`src/rtl/bcd_scan_counter_pkg.sv`:
```
// Shared BCD types and helpers for the scanned BCD counter.
package bcd_pkg;

    typedef logic [3:0] bcd_digit_t;

    localparam bcd_digit_t BCD_MAX = 4'd9;
    localparam bcd_digit_t BCD_MIN = 4'd0;

    // Non-decimal nibbles saturate to 9 so a bad load never leaves an illegal digit.
    function automatic bcd_digit_t bcd_clamp(bcd_digit_t d);
        return (d > BCD_MAX) ? BCD_MAX : d;
    endfunction

endpackage

```
`src/rtl/bcd_scan_counter_if.sv`:
```
// Control/data bundle between the counter and whatever drives it and reads the display bus.
interface bcd_scan_counter_if #(
    parameter int NDIG = 2
);
    logic                en;
    logic                up;
    logic                load;
    logic [4*NDIG-1:0]   load_val;
    logic [4*NDIG-1:0]   count;
    logic [0:3]          bcd_out;
    logic [NDIG-1:0]     dig_sel;
    logic                tc;

    modport master (
        output en, up, load, load_val,
        input  count, bcd_out, dig_sel, tc
    );

    modport slave (
        input  en, up, load, load_val,
        output count, bcd_out, dig_sel, tc
    );
endinterface

```
`src/rtl/bcd_scan_counter_cell.sv`:
```
// One decade of the counter; carry/borrow out feeds the step of the next decade.
module bcd_digit_cell
    import bcd_pkg::*;
(
    input  logic       clk,
    input  logic       rst,
    input  logic       load,
    input  bcd_digit_t ld_val,
    input  logic       step,
    input  logic       up,
    output bcd_digit_t digit,
    output logic       co
);

    assign co = step && (up ? (digit == BCD_MAX) : (digit == BCD_MIN));

    always_ff @(posedge clk) begin
        if (rst) begin
            digit <= BCD_MIN;
        end else if (load) begin
            digit <= bcd_clamp(ld_val);
        end else if (step) begin
            if (up)
                digit <= (digit == BCD_MAX) ? BCD_MIN : digit + 4'd1;
            else
                digit <= (digit == BCD_MIN) ? BCD_MAX : digit - 4'd1;
        end
    end

endmodule

```
`src/rtl/bcd_scan_counter.sv`:
```
// Multi-digit BCD up/down counter with prescaler and load, plus a digit scanner that
// time-multiplexes the decades onto one bit-reversed BCD bus with active-low digit select.
module bcd_scan_counter
    import bcd_pkg::*;
#(
    parameter int NDIG     = 2,
    parameter int PRESCALE = 50_000_000,
    parameter int SCAN_DIV = 50_000
)(
    input logic               clk,
    input logic               rst,
    bcd_scan_counter_if.slave bus
);

    localparam int PW = (PRESCALE > 1) ? $clog2(PRESCALE) : 1;
    localparam int SW = (SCAN_DIV > 1) ? $clog2(SCAN_DIV) : 1;
    localparam int IW = (NDIG > 1) ? $clog2(NDIG) : 1;

    localparam logic [PW-1:0] PRE_LAST  = PW'(PRESCALE - 1);
    localparam logic [SW-1:0] SCAN_LAST = SW'(SCAN_DIV - 1);
    localparam logic [IW-1:0] IDX_LAST  = IW'(NDIG - 1);

    logic [PW-1:0]               pre;
    logic                        tick;
    logic [NDIG:0]               carry;
    logic [NDIG-1:0][3:0]        digits;
    logic                        tc_q;

    logic [SW-1:0]               scan_tmr;
    logic [IW-1:0]               scan_idx;
    logic [IW-1:0]               idx_nxt;
    logic [NDIG-1:0]             dsel_q;
    logic [NDIG-1:0]             dsel_nxt;
    bcd_digit_t                  cur_digit;
    logic [0:3]                  bcd_q;
    logic [0:3]                  bcd_nxt;

    // ---------------- prescaler / count chain ----------------
    assign tick = bus.en && (pre == PRE_LAST);

    always_ff @(posedge clk) begin
        if (rst)
            pre <= '0;
        else if (bus.load)
            pre <= '0;
        else if (bus.en)
            pre <= tick ? '0 : pre + 1'b1;
    end

    assign carry[0] = tick;

    for (genvar k = 0; k < NDIG; k++) begin : g_dig
        bcd_digit_cell u_cell (
            .clk    (clk),
            .rst    (rst),
            .load   (bus.load),
            .ld_val (bus.load_val[4*k +: 4]),
            .step   (carry[k]),
            .up     (bus.up),
            .digit  (digits[k]),
            .co     (carry[k+1])
        );
    end

    // Carry out of the top decade on a real tick is exactly the wrap event.
    always_ff @(posedge clk) begin
        if (rst)
            tc_q <= 1'b0;
        else
            tc_q <= tick && !bus.load && carry[NDIG];
    end

    // ---------------- digit scanner ----------------
    always_ff @(posedge clk) begin
        if (rst)
            scan_tmr <= '0;
        else
            scan_tmr <= (scan_tmr == SCAN_LAST) ? '0 : scan_tmr + 1'b1;
    end

    always_comb begin
        idx_nxt = scan_idx;
        if (scan_tmr == SCAN_LAST)
            idx_nxt = (scan_idx == IDX_LAST) ? '0 : scan_idx + 1'b1;
    end

    // Select and data both derive from idx_nxt so they always flip on the same edge.
    always_comb begin
        dsel_nxt  = ~(NDIG'(1) << idx_nxt);
        cur_digit = digits[idx_nxt];
        bcd_nxt   = '0;
        for (int i = 0; i < 4; i++)
            bcd_nxt[i] = cur_digit[i];
    end

    always_ff @(posedge clk) begin
        if (rst) begin
            scan_idx <= '0;
            dsel_q   <= ~NDIG'(1);
            bcd_q    <= '0;
        end else begin
            scan_idx <= idx_nxt;
            dsel_q   <= dsel_nxt;
            bcd_q    <= bcd_nxt;
        end
    end

    assign bus.count   = digits;
    assign bus.tc      = tc_q;
    assign bus.dig_sel = dsel_q;
    assign bus.bcd_out = bcd_q;

endmodule

```
`src/flat_wrapper.sv`:
```
// flat-port wrapper written by rule: the top's interface ports become plain ports
module bcd_scan_counter_flat import bcd_pkg::*;
#(
    parameter int NDIG     = 2,
    parameter int PRESCALE = 50_000_000,
    parameter int SCAN_DIV = 50_000
)
  (clk, rst, bus_en, bus_up, bus_load, bus_load_val, bus_count, bus_bcd_out, bus_dig_sel, bus_tc);
  bcd_scan_counter_if #(.NDIG(NDIG)) bus_i ();
  input logic clk;
  input logic rst;
  input wire logic [$bits(bus_i.en)-1:0] bus_en;
  input wire logic [$bits(bus_i.up)-1:0] bus_up;
  input wire logic [$bits(bus_i.load)-1:0] bus_load;
  input wire logic [$bits(bus_i.load_val)-1:0] bus_load_val;
  output wire logic [$bits(bus_i.count)-1:0] bus_count;
  output wire logic [$bits(bus_i.bcd_out)-1:0] bus_bcd_out;
  output wire logic [$bits(bus_i.dig_sel)-1:0] bus_dig_sel;
  output wire logic [$bits(bus_i.tc)-1:0] bus_tc;
  assign bus_i.en = bus_en;
  assign bus_i.up = bus_up;
  assign bus_i.load = bus_load;
  assign bus_i.load_val = bus_load_val;
  assign bus_count = bus_i.count;
  assign bus_bcd_out = bus_i.bcd_out;
  assign bus_dig_sel = bus_i.dig_sel;
  assign bus_tc = bus_i.tc;
  bcd_scan_counter #(.NDIG(NDIG), .PRESCALE(PRESCALE), .SCAN_DIV(SCAN_DIV)) u_core (.clk(clk), .rst(rst), .bus(bus_i));
endmodule
```
`config.mk`:
```
export PLATFORM = asap7
export DESIGN_NAME = bcd_scan_counter_flat
export DESIGN_NICKNAME = d
export VERILOG_FILES = /design/src/rtl/bcd_scan_counter_pkg.sv /design/src/rtl/bcd_scan_counter_if.sv /design/src/rtl/bcd_scan_counter_cell.sv /design/src/rtl/bcd_scan_counter.sv /design/src/flat_wrapper.sv
export SDC_FILE = /design/constraint.sdc
export NUM_CORES = 1
export LEC_CHECK = 0
export CAP_MARGIN = 20
export CORE_UTILIZATION = 45
export CORNER = BC
export CTS_CLUSTER_DIAMETER = 40
export DETAILED_ROUTE_END_ITERATION = 8
export DONT_BUFFER_PORTS = 1
export GPL_ROUTABILITY_DRIVEN = 1
export PLACE_DENSITY = 0.7
export SYNTH_ARGS = -nofsm -noshare
export SYNTH_HDL_FRONTEND = slang
export SYNTH_SLANG_ARGS = --single-unit
```
`constraint.sdc`:
```
# times in ps, capacitances in fF
create_clock -name clk -period 290 [get_ports clk]
set_input_delay 14.5 -clock clk [delete_from_list [all_inputs] [get_ports clk]]
set_output_delay 14.5 -clock clk [all_outputs]
set_load 5 [all_outputs]
```
==> run metrics, run 1 <==
Final #Nets 383; FMAX 4.01 GHz; Setup WS post-layout 40.5 ps; TritonCTS clock tree built; Die ar. 144 um^2; number of synthesized register bits 57; Post-CTS Setup Inserts 0; Synth Flop Type DFFHQNx1; Layout fillers 515; CP endpoint u_core.g_dig[0].u_cell.digit[1]; cts repair resizes 0; Comb power frac 10.4%; I/O pin cnt 28; Design Power 693 uW; # port buffers 0; CTS buffer count 9; Hold Crit Start rst; post-synthesis async set-or-reset flop share 0%; vias in the first global route 2972; worst hold path type input pin to flop; Max-Cap Viols 0; RR Startpoint u_core.pre[2]; Post-Syn Area per Cell 0.125 um^2; post-DR vias/cell 7.19; Tightest Pin Transition 99.4 ps; DP Wirelength 544 um; Worst-Skew Late Latency 46 ps; cell count after placement 413; crit path kind flop to flop; Critical Path AT 290 ps; CP endpoint kind flop; Synthesis Warnings 1; DRT iter0 DRCs 62; R2R cell count 7; synthesized netlist cell count 359; post-route setup TNS 0 ps; PwrDens 14100 nW/um^2; post-synthesis simple-gate area fraction 35.9%; Slew Limit Fails 0; WL M2 307 um; Mapped Area 45.0 um^2; root buffer selected by CTS BUFx2; Tmin final 250 ps; Die H 12.0 um; Final Setup Violations 0; outcome complete, no violations; core box area 96.6 um^2; Layout Area Growth over Synthesis 9.56%; CTS clk-pin slew, worst paths 23 ps; Net Switching 165 uW; GRT Residual Overflow 0; RSZ-0062 raised after global routing no; Tot GR Track Use 6.76%; Layout Cells excl Fill 447; H-Tree Depth 3; main combinational cell family by area after synthesis simple AND/OR/NAND/NOR gates; DRT Pass-1 Iters 4; first-pass GRT wire length 1.30 mm; drt drc 0; Worst Path Max Fanout 7; Reg2Reg Setup Slack 40 ps; post-synthesis sequential area ratio 37.0%; Pint 527 uW; Worst setup SP type flop; Clk pwr share 44.9%; DRT antenna net count 0; vias 3216; row count 36; sequential power share 44.8%; M3 wire length 369 um; Leakage 0.0306 uW; Final Routed Wirelength 782 um; routed wl M4 83 um; share of post-route cells with drive strength above 1 29.1%; Clock Sinks 57; Slew headroom 68.9%; Compound-Gate Fraction of Synth Area 14.3%; Max Clock Skew 3.89 ps; syn nets 372; Switching Fraction 23.9%; worst vdd ir 3.79 mV; XOR/XNOR Fraction of Synth Area 6.09%; diode count 0; fin crit share 86.0%; Hold Violations, Final 0; starting density of the core 46.6%; r2r endpoint u_core.g_dig[0].u_cell.digit[1]; Distinct cells, synth 29; Die Span X 12.0 um; routed length per instance 1.75 um; DP Worst Slack 45.5 ps; final core occ 51.0%; WP data required 330 ps; routability cong. 0.526; crit path from u_core.pre[2]; adder-cell share of the synthesized area 0%; CTS Buffer Depth 2; largest net degree at the start of global routing 20
==> stage by stage <==
stage / hold slack, ps / area (um^2)
6_report: 2.38 / 49.3
5_1_grt: 0.133 / 49.3
4_1_cts: 1.12 / 49.3
3_5_place_dp: 26.6 / 45.7
3_3_place_gp: 26.7 / 45.7
2_1_floorplan: 28.5 / 45.0
==> cell usage after synthesis, drive strengths merged (2+ instances only) <==
library cell / count / area (um^2)
DFFHQN: 57 / 16.6
OR3: 40 / 3.50
NAND2: 33 / 2.89
AND3: 30 / 2.62
INV: 30 / 1.31
BUF: 22 / 1.72
AND2: 18 / 1.69
OR5: 15 / 1.75
OA21: 14 / 1.43
OAI21: 14 / 1.63
OR2: 13 / 1.14
OR4: 11 / 1.12
XOR2: 11 / 1.76
AO21: 10 / 0.875
OA211: 9 / 1.05
AND4: 8 / 0.816
NOR2: 6 / 0.525
XNOR2: 6 / 0.977
AO32: 3 / 0.350
AO221: 2 / 0.292
AO22: 2 / 0.262
AOI21: 2 / 0.233
==> sequential cells by signal (all words and copies together) (netlist names) <==
register and cells:
u_core.bus.tc 1, u_core.g_dig.u_cell.digit 8, u_core.pre 26, u_core.bus.dig_sel 2, u_core.bus.bcd_out 4, u_core.scan_tmr 16
==> area by class of cell <==
type	instances	area, um^2	share of cell area (%)
multi-input cells	250	25.3	51.4
repair buffers	22	1.66	3.37
inverters	30	1.31	2.66
flip-flops and latches	57	16.6	33.7
clock buffers	15	2.19	4.44
well taps	72	2.10	4.26
clock inverters	1	0.0729	0.148
==> how the worst min path moves through the flow <==
| stage | end | slack (ps) | depth (start not counted) |
|---|---|---|---|
| 6_report | u_core.g_dig[1].u_cell.digit[1] | 2 | 2 |
| 5_1_grt | u_core.g_dig[1].u_cell.digit[2] | 0.1 | 3 |
| 4_1_cts | u_core.g_dig[1].u_cell.digit[1] | 1 | 2 |
| 3_5_place_dp | u_core.g_dig[0].u_cell.digit[3] | 27 | 2 |
| 3_3_place_gp | u_core.g_dig[0].u_cell.digit[1] | 27 | 2 |
| 2_1_floorplan | u_core.g_dig[1].u_cell.digit[3] | 29 | 2 |
==> power by group through the flow <==
stage | registers [uW] | logic (uW) | clock network (uW)
after global routing | 311 | 74.4 | 323
after floorplan | 316 | 68.6 | 0
final | 310 | 71.8 | 311
after global placement | 322 | 64.3 | 0
after CTS | 310 | 71.5 | 312
after detailed placement | 322 | 64.5 | 0
==> worst max-delay path: stages, from the launching register on <==
cell and delay (ps):
DFFHQNx1 46, OR5x1 44, OR5x1 34, OR4x1 43, NAND2x1 27, OA21x2 21
OA21x2 15, BUFx2 12
==> layer usage <==
metal	vias up	part of all wire (%)	GRT usage, %
M1	1285	-	-
M2	1707	39	14.8
M3	199	47	12.9
M4	25	11	2.96
M5	0	2.8	2.47
M6	0	0	0
M7	-	0	0
==> kinds of logic after synthesis <==
group	Yosys count
buffers and inverters	52
XOR/XNOR	17
flip-flops	57
AND/OR/NAND/NOR	175
AO/OA/AOI/OAI	58
==> layout by cell type, fill, tap and decap left out <==
cell type  count
DFFHQNx1      57
OR3x1         40
NAND2x1       33
INVx1         30
AND3x1        30
BUFx2         28
AND2x2        16
OR5x1         15
OAI21x1       14
OA21x2        14
OR2x2         13
XOR2x2        11
OR4x1         11
AO21x1        10
OA211x2        9
AND4x1         8
NOR2x1         6
XNOR2x2        5
BUFx3          4
AO32x1         3
AO22x1         2
AO221x1        2
AND2x4         2
AOI21x1        2
BUFx12         2
BUFx24         2
OAI22x1        1
OA22x2         1
AND5x1         1
XNOR2x1        1
INVx3          1
BUFx4f         1
==> what timing repair did <==
| action | in CTS | in global routing |
|---|---|---|
| hold buffers | 18 | 0 |
| hold endpoints to repair | 10 | 0 |
| endpoints found under the setup margin | 0 | 0 |
(Power assumes the default switching activity.)
==> inputs of run 2 (changes only) <==
--- a/config.mk
+++ b/config.mk
@@ -6,13 +6,16 @@
 export NUM_CORES = 1
 export LEC_CHECK = 0
 export CAP_MARGIN = 20
+export CORE_MARGIN = 3
 export CORE_UTILIZATION = 45
 export CORNER = BC
 export CTS_CLUSTER_DIAMETER = 40
+export CTS_CLUSTER_SIZE = 10
 export DETAILED_ROUTE_END_ITERATION = 8
 export DONT_BUFFER_PORTS = 1
 export GPL_ROUTABILITY_DRIVEN = 1
 export PLACE_DENSITY = 0.7
+export RECOVER_POWER = 50
 export SYNTH_ARGS = -nofsm -noshare
 export SYNTH_HDL_FRONTEND = slang
 export SYNTH_SLANG_ARGS = --single-unit
==> run metrics, run 2 (synthesis gave the netlist of run 1 again) <==
outcome complete, no violations; DP Wirelength 605 um (+11%); max reg flops 26 (unchanged); drt drc 0 (unchanged); core box area 96.6 um^2 (unchanged); Post-CTS Setup Inserts 0 (unchanged); DRT antenna net count 0 (unchanged); DRT Pass-1 Iters 4 (unchanged); Final Routed Wirelength 832 um (+6.4%); post-DR vias/cell 7.02 (-2.4%); Multi-input gate area 25.3 um^2 (unchanged); diode count 0 (unchanged); row count 36 (unchanged); first-pass GRT wire length 1.37 mm (+4.9%); I/O pin cnt 28 (unchanged); WP data required 328 ps (-3 ps); Register Area 16.6 um^2 (unchanged); Slew headroom 68.9% (about the same); crit path kind flop to flop; Final #Nets 384 (+0.26%); Die Span X 16.0 um (+33%); CTS clk-pin slew, worst paths 23 ps (about the same); starting density of the core 46.6% (unchanged); Max Clock Skew 3.37 ps (-0.522 ps); CP endpoint kind flop; Tightest Pin Transition 99.6 ps (+0.175 ps); CTS buffer count 9 (unchanged); Die ar. 256 um^2 (+78%); Largest regs u_core.pre (26), u_core.scan_tmr (16), u_core.g_dig.u_cell.digit (8); share of post-route cells with drive strength above 1 29.3% (+0.19 points); TritonCTS clock tree built; root buffer selected by CTS BUFx2; Hold Violations, Final 0 (unchanged); Layout fillers 507 (-1.6%); vias 3146 (-2.2%); Critical Path AT 291 ps (about the same); worst hold path type input pin to flop; Clock Sinks 57 (unchanged); vias in the first global route 2862 (-3.7%); Most flops, register u_core.pre; Tmin final 253 ps (+3.81 ps); Leakage 0.0304 uW (-0.78%); final core occ 50.8% (-0.20 points); CTS Buffer Depth 2 (unchanged); post-route setup TNS 0 ps (unchanged); Tot GR Track Use 3.93% (-2.8 points); largest net degree at the start of global routing 20 (unchanged); H-Tree Depth 3 (unchanged); Worst-Skew Late Latency 45 ps (about the same); FMAX 3.95 GHz (-1.5%); Reg2Reg Setup Slack 37 ps (-4 ps); Final Setup Violations 0 (unchanged); Layout Area Growth over Synthesis 9.14%; Die H 16.0 um (+33%); Design Power 660 uW (-4.7%); RSZ-0062 raised after global routing no; Worst setup SP type flop; # port buffers 0 (unchanged); most frequent cells in the layout DFFHQNx1, OR3x1, NAND2x1; fin crit share 87.4% (+1.3 points); Max-Cap Viols 0 (unchanged); leading cell type in the layout, fill and taps excluded DFFHQNx1; Slew Limit Fails 0 (unchanged); GRT Residual Overflow 0 (unchanged); routed length per instance 1.86 um (+6.2%); worst vdd ir 4.94 mV (+30%); routability cong. 0.513 (-2.6%); Worst Path Max Fanout 7 (unchanged); PwrDens 13400 nW/um^2 (-4.3%); DRT iter0 DRCs 85 (+37%)
## run 2: cell types whose count changed in the layout (fill, tap and decap cells not counted), sizes merged
| cell | previous run | this run |
|---|---|---|
| INV | 31 | 32 |
## run 2: layer usage
| layer | wire, um | GRT usage, % | part of all wire [%] | vias up |
|---|---|---|---|---|
| M1 | - | - | - | 1288 |
| M2 | 328 | 8.42 | 39 | 1672 |
| M3 | 374 | 6.88 | 45 | 161 |
| M4 | 109 | 2.79 | 13 | 25 |
| M5 | 19 | 1.17 | 2.3 | 0 |
| M6 | 0 | 0 | 0 | 0 |
| M7 | 0 | 0 | 0 | - |
## run 2: cell type report
class / count / share of cell area (%)
Inverter: 30 / 2.67
Timing Repair Buffer: 23 / 3.50
Tap cell: 72 / 4.28
Clock inverter: 2 / 0.297
Multi-Input combinational cell: 250 / 51.6
Sequential cell: 57 / 33.9
Clock buffer: 14 / 3.80
## run 2: final timing paths
path / to / depth (start not counted) / start
worst max-delay path: u_core.g_dig[0].u_cell.digit[3] / 7 / u_core.pre[2]
worst min register to register: u_core.scan_tmr[14] / 1 / u_core.scan_tmr[14]
worst max register to register: u_core.g_dig[0].u_cell.digit[3] / 7 / u_core.pre[2]
worst min-delay path: u_core.g_dig[1].u_cell.digit[0] / 2 / rst
## run 2: where the power goes
part	total, uW	internal (uW)	switching, uW
logic	72.4	33.5	38.8
clock network	277	164	114
registers	310	301	8.88
total	660	499	161
## run 2: critical path: stages (launching register included)
cell	delay [ps]
DFFHQNx1	47
OR5x1	44
OR5x1	34
OR4x1	43
NAND2x1	26
OA21x2	20
AO32x1	17
BUFx2	13
## run 2: repair_timing
item,4_1_cts,5_1_grt
endpoints found under the hold margin,10,0
resized for setup,0,0
hold buffers,19,0
## run 2: stage by stage
stage	hold slack (ps)	area (um^2)	cells	setup WS, ps
global route	1.13	49.1	448	30.2
detailed placement	27.2	45.7	413	46.6
finish	3.20	49.1	448	36.7
CTS	0.444	49.1	448	37.9
global placement	28.2	45.7	413	48.7
floorplan	28.5	45.0	359	45.8
==> inputs of run 3 (changes only) <==
--- a/config.mk
+++ b/config.mk
@@ -5,6 +5,7 @@
 export SDC_FILE = /design/constraint.sdc
 export NUM_CORES = 1
 export LEC_CHECK = 0
+export ABC_AREA = 1
 export CAP_MARGIN = 20
 export CORE_MARGIN = 3
 export CORE_UTILIZATION = 45
==> run metrics, run 3 <==
outcome complete, no violations; max reg flops 26 (unchanged); Layout fillers 652 (+29%); share of the synthesized area in the top cell type 28.3% (-8.7 points); synthesized netlist cell count 499 (+39%); Tmin final 223 ps (-29.9 ps); TritonCTS clock tree built; DRT Pass-1 Iters 4 (unchanged); Worst Hold Endpoint u_core.g_dig[0].u_cell.digit[3]; syn nets 512 (+38%); Slew headroom 76.8% (+7.9 points); DRT antenna net count 0 (unchanged); CTS Buffer Depth 2 (unchanged); Tightest Pin Transition 74.3 ps (-25.3 ps); starting density of the core 46.6% (about the same); post-synthesis async set-or-reset flop share 0% (unchanged); Distinct cells, synth 38 (+31%); DP Wirelength 860 um (+42%); Die Span X 17.4 um (+9.0%); Post-Place Cell Area 60.0 um^2 (+31%); Most flops, register u_core.pre; number of synthesized register bits 57 (unchanged); Max Clock Skew 3.02 ps (-0.342 ps); routed length per instance 1.81 um (-2.7%); GRT Residual Overflow 0 (unchanged); r2r endpoint u_core.g_dig[1].u_cell.digit[2]; Clock Sinks 57 (unchanged); Final #Nets 540 (+41%); hold depth 3 (+1); # port buffers 0 (unchanged); worst hold path type input pin to flop; post-route setup TNS 0 ps (unchanged); DRT iter0 DRCs 74 (-13%); CP endpoint kind flop; Final Routed Wirelength 1.11 mm (+33%); Slew Limit Fails 0 (unchanged); Synth Flop Type DFFHQNx1; post-synthesis sequential area ratio 28.3% (-8.7 points); Post-Layout Inst Area 63.4 um^2 (+29%); cts repair resizes 0 (unchanged); Reg2Reg Setup Slack 67 ps (+30 ps); most frequent cells in the layout NOR2x1, INVx1, NAND2x1; CTS clk-pin slew, worst paths 15 ps (-7 ps); CP Cell Sequence INVx1 > NAND2x1 > OAI21x1 > OAI21x1 > INVx1 > AOI21x1 > OAI21x1 > BUFx2 > AOI21x1 > BUFx2; WL M2 439 um (+34%); crit path kind flop to flop; Tot GR Track Use 4.58% (+0.66 points); first-pass GRT wire length 1.80 mm (+32%); drt drc 0 (unchanged); DP Worst Slack 94.8 ps (+48.3 ps); Die H 17.4 um (+9.0%); Hold Violations, Final 0 (unchanged); H-Tree Depth 3 (unchanged); share of post-route cells with drive strength above 1 23.2% (-6.1 points); post-DR vias/cell 6.40 (-8.8%); highest routed layer M5; RR Startpoint u_core.g_dig[0].u_cell.digit[0]; Synthesis Warnings 1 (unchanged); diode count 0 (unchanged); largest cells by area after synthesis DFFHQNx1, NOR2x1, NAND2x1; Worst-Skew Late Latency 47 ps (+2 ps); RSZ-0062 raised after global routing no; largest net degree at the start of global routing 14 (-30%); Worst setup SP type flop; CP most frequent cell OAI21x1; Largest regs u_core.pre (26), u_core.scan_tmr (16), u_core.g_dig.u_cell.digit (8); routed wl M4 117 um (+7.3%); CTS buffer count 9 (unchanged); worst vdd ir 2.33 mV (-53%); vias 3926 (+25%); slowest CP cell DFFHQNx1; most frequent cells after synthesis NOR2x1, INVx1, NAND2x1; Max-Cap Viols 0 (unchanged); Mapped Area 58.8 um^2 (+31%); root buffer selected by CTS BUFx4; Hold Crit Start bus_load; worst hold margin 4.94 ps (+1.74 ps); Worst Path Max Fanout 5 (-2); PwrDens 9730 nW/um^2 (-28%); Leakage 0.0365 uW (+20%); Setup WS post-layout 66.6 ps (+29.9 ps); fin crit share 77.0% (-10 points); Die ar. 304 um^2 (+19%); FMAX 4.48 GHz (+13%); row count 41 (+14%); Layout Area Growth over Synthesis 7.79%; leading cell type in the layout, fill and taps excluded NOR2x1; most common cell in the netlist NOR2x1; vias in the first global route 3763 (+31%); Post-Syn Area per Cell 0.118 um^2 (-6.0%); Final Setup Violations 0 (unchanged); routability cong. 0.542 (+5.6%); WP data required 331 ps (+3 ps); CP max stage delay 50 ps (+3 ps); I/O pin cnt 28 (unchanged); Critical Path AT 264 ps (-27 ps); M3 wire length 533 um (+43%); R2R cell count 10 (+3); Synth area leader DFFHQNx1; core box area 126 um^2 (+31%)
run 3: cell count changes in the layout (fill, tap and decap cells not counted), sizes merged, moves of 11 or more:
cell   delta
NOR2     +80
INV      +50
OR3      -38
NAND2    +33
AOI21    +25
NAND3    +17
OR5      -15
AND2     +11
NOR3     +11
run 3: worst max-delay path, delay by kind of cell, from the launching register on:
| kind | cells | cell delay (ps) |
|---|---|---|
| flip-flops | 1 | 50 |
| buffers and inverters | 4 | 78 |
| AO/OA/AOI/OAI | 5 | 65 |
| AND/OR/NAND/NOR | 1 | 22 |
run 3: logic make-up after synthesis:
| family | Yosys count | share of synthesized area, % |
|---|---|---|
| compound gates | 77 | 14.6 |
| xor+xnor | 8 | 2.18 |
| buf+inv | 91 | 8.33 |
| flops | 57 | 28.3 |
| simple gates | 266 | 46.6 |
run 3: through the flow:
| stage | instances | util, % | power [uW] |
|---|---|---|---|
| after floorplan | 499 | - | 393 |
| after global placement | 569 | 47.6 | 393 |
| after detailed placement | 569 | 47.6 | 394 |
| after CTS | 611 | 50.3 | 621 |
| after global routing | 613 | 50.2 | 636 |
| final | 613 | 50.2 | 617 |
run 3: area by class of cell:
type                       instances  area (um^2)  area share, %
tap                               82         2.39           3.77
multi-input combinational        351         37.1           58.6
sequential                        57         16.6           26.2
timing repair buffer              30         2.20           3.47
clock inverter                     4        0.335          0.529
clock buffer                      11         1.15           1.82
inverter                          78         3.54           5.59
run 3: power breakdown:
part	leakage, uW	internal [uW]	switching, uW
Clock	0.00110	98.8	121
Sequential	0.00931	303	6.97
Combinational	0.0261	33.7	53.9
Total	0.0365	435	182
run 3: per-layer routing:
metal  up-vias  GRT usage [%]
M1        1640              -
M2        2098           9.77
M3         170           9.17
M4          18           2.10
M5           0           1.19
M6           0              0
M7           -              0
run 3: repair_timing:
item | 4_1_cts | 5_1_grt
setup buffers | 0 | 0
hold buffers | 27 | 2
hold endpoints to repair | 35 | 2
run 3: how the worst max path moves through the flow:
stage	from	cells after the start	to	slack (ps)
2_1_floorplan	u_core.scan_tmr[8]	7	u_core.scan_tmr[8]	103
3_3_place_gp	u_core.scan_tmr[9]	7	u_core.bus.dig_sel[1]	99
3_5_place_dp	u_core.scan_tmr[9]	7	u_core.bus.dig_sel[1]	95
4_1_cts	u_core.g_dig[0].u_cell.digit[2]	10	u_core.g_dig[1].u_cell.digit[2]	78
5_1_grt	u_core.g_dig[0].u_cell.digit[0]	10	u_core.g_dig[1].u_cell.digit[2]	57
6_report	u_core.g_dig[0].u_cell.digit[0]	10	u_core.g_dig[1].u_cell.digit[2]	67
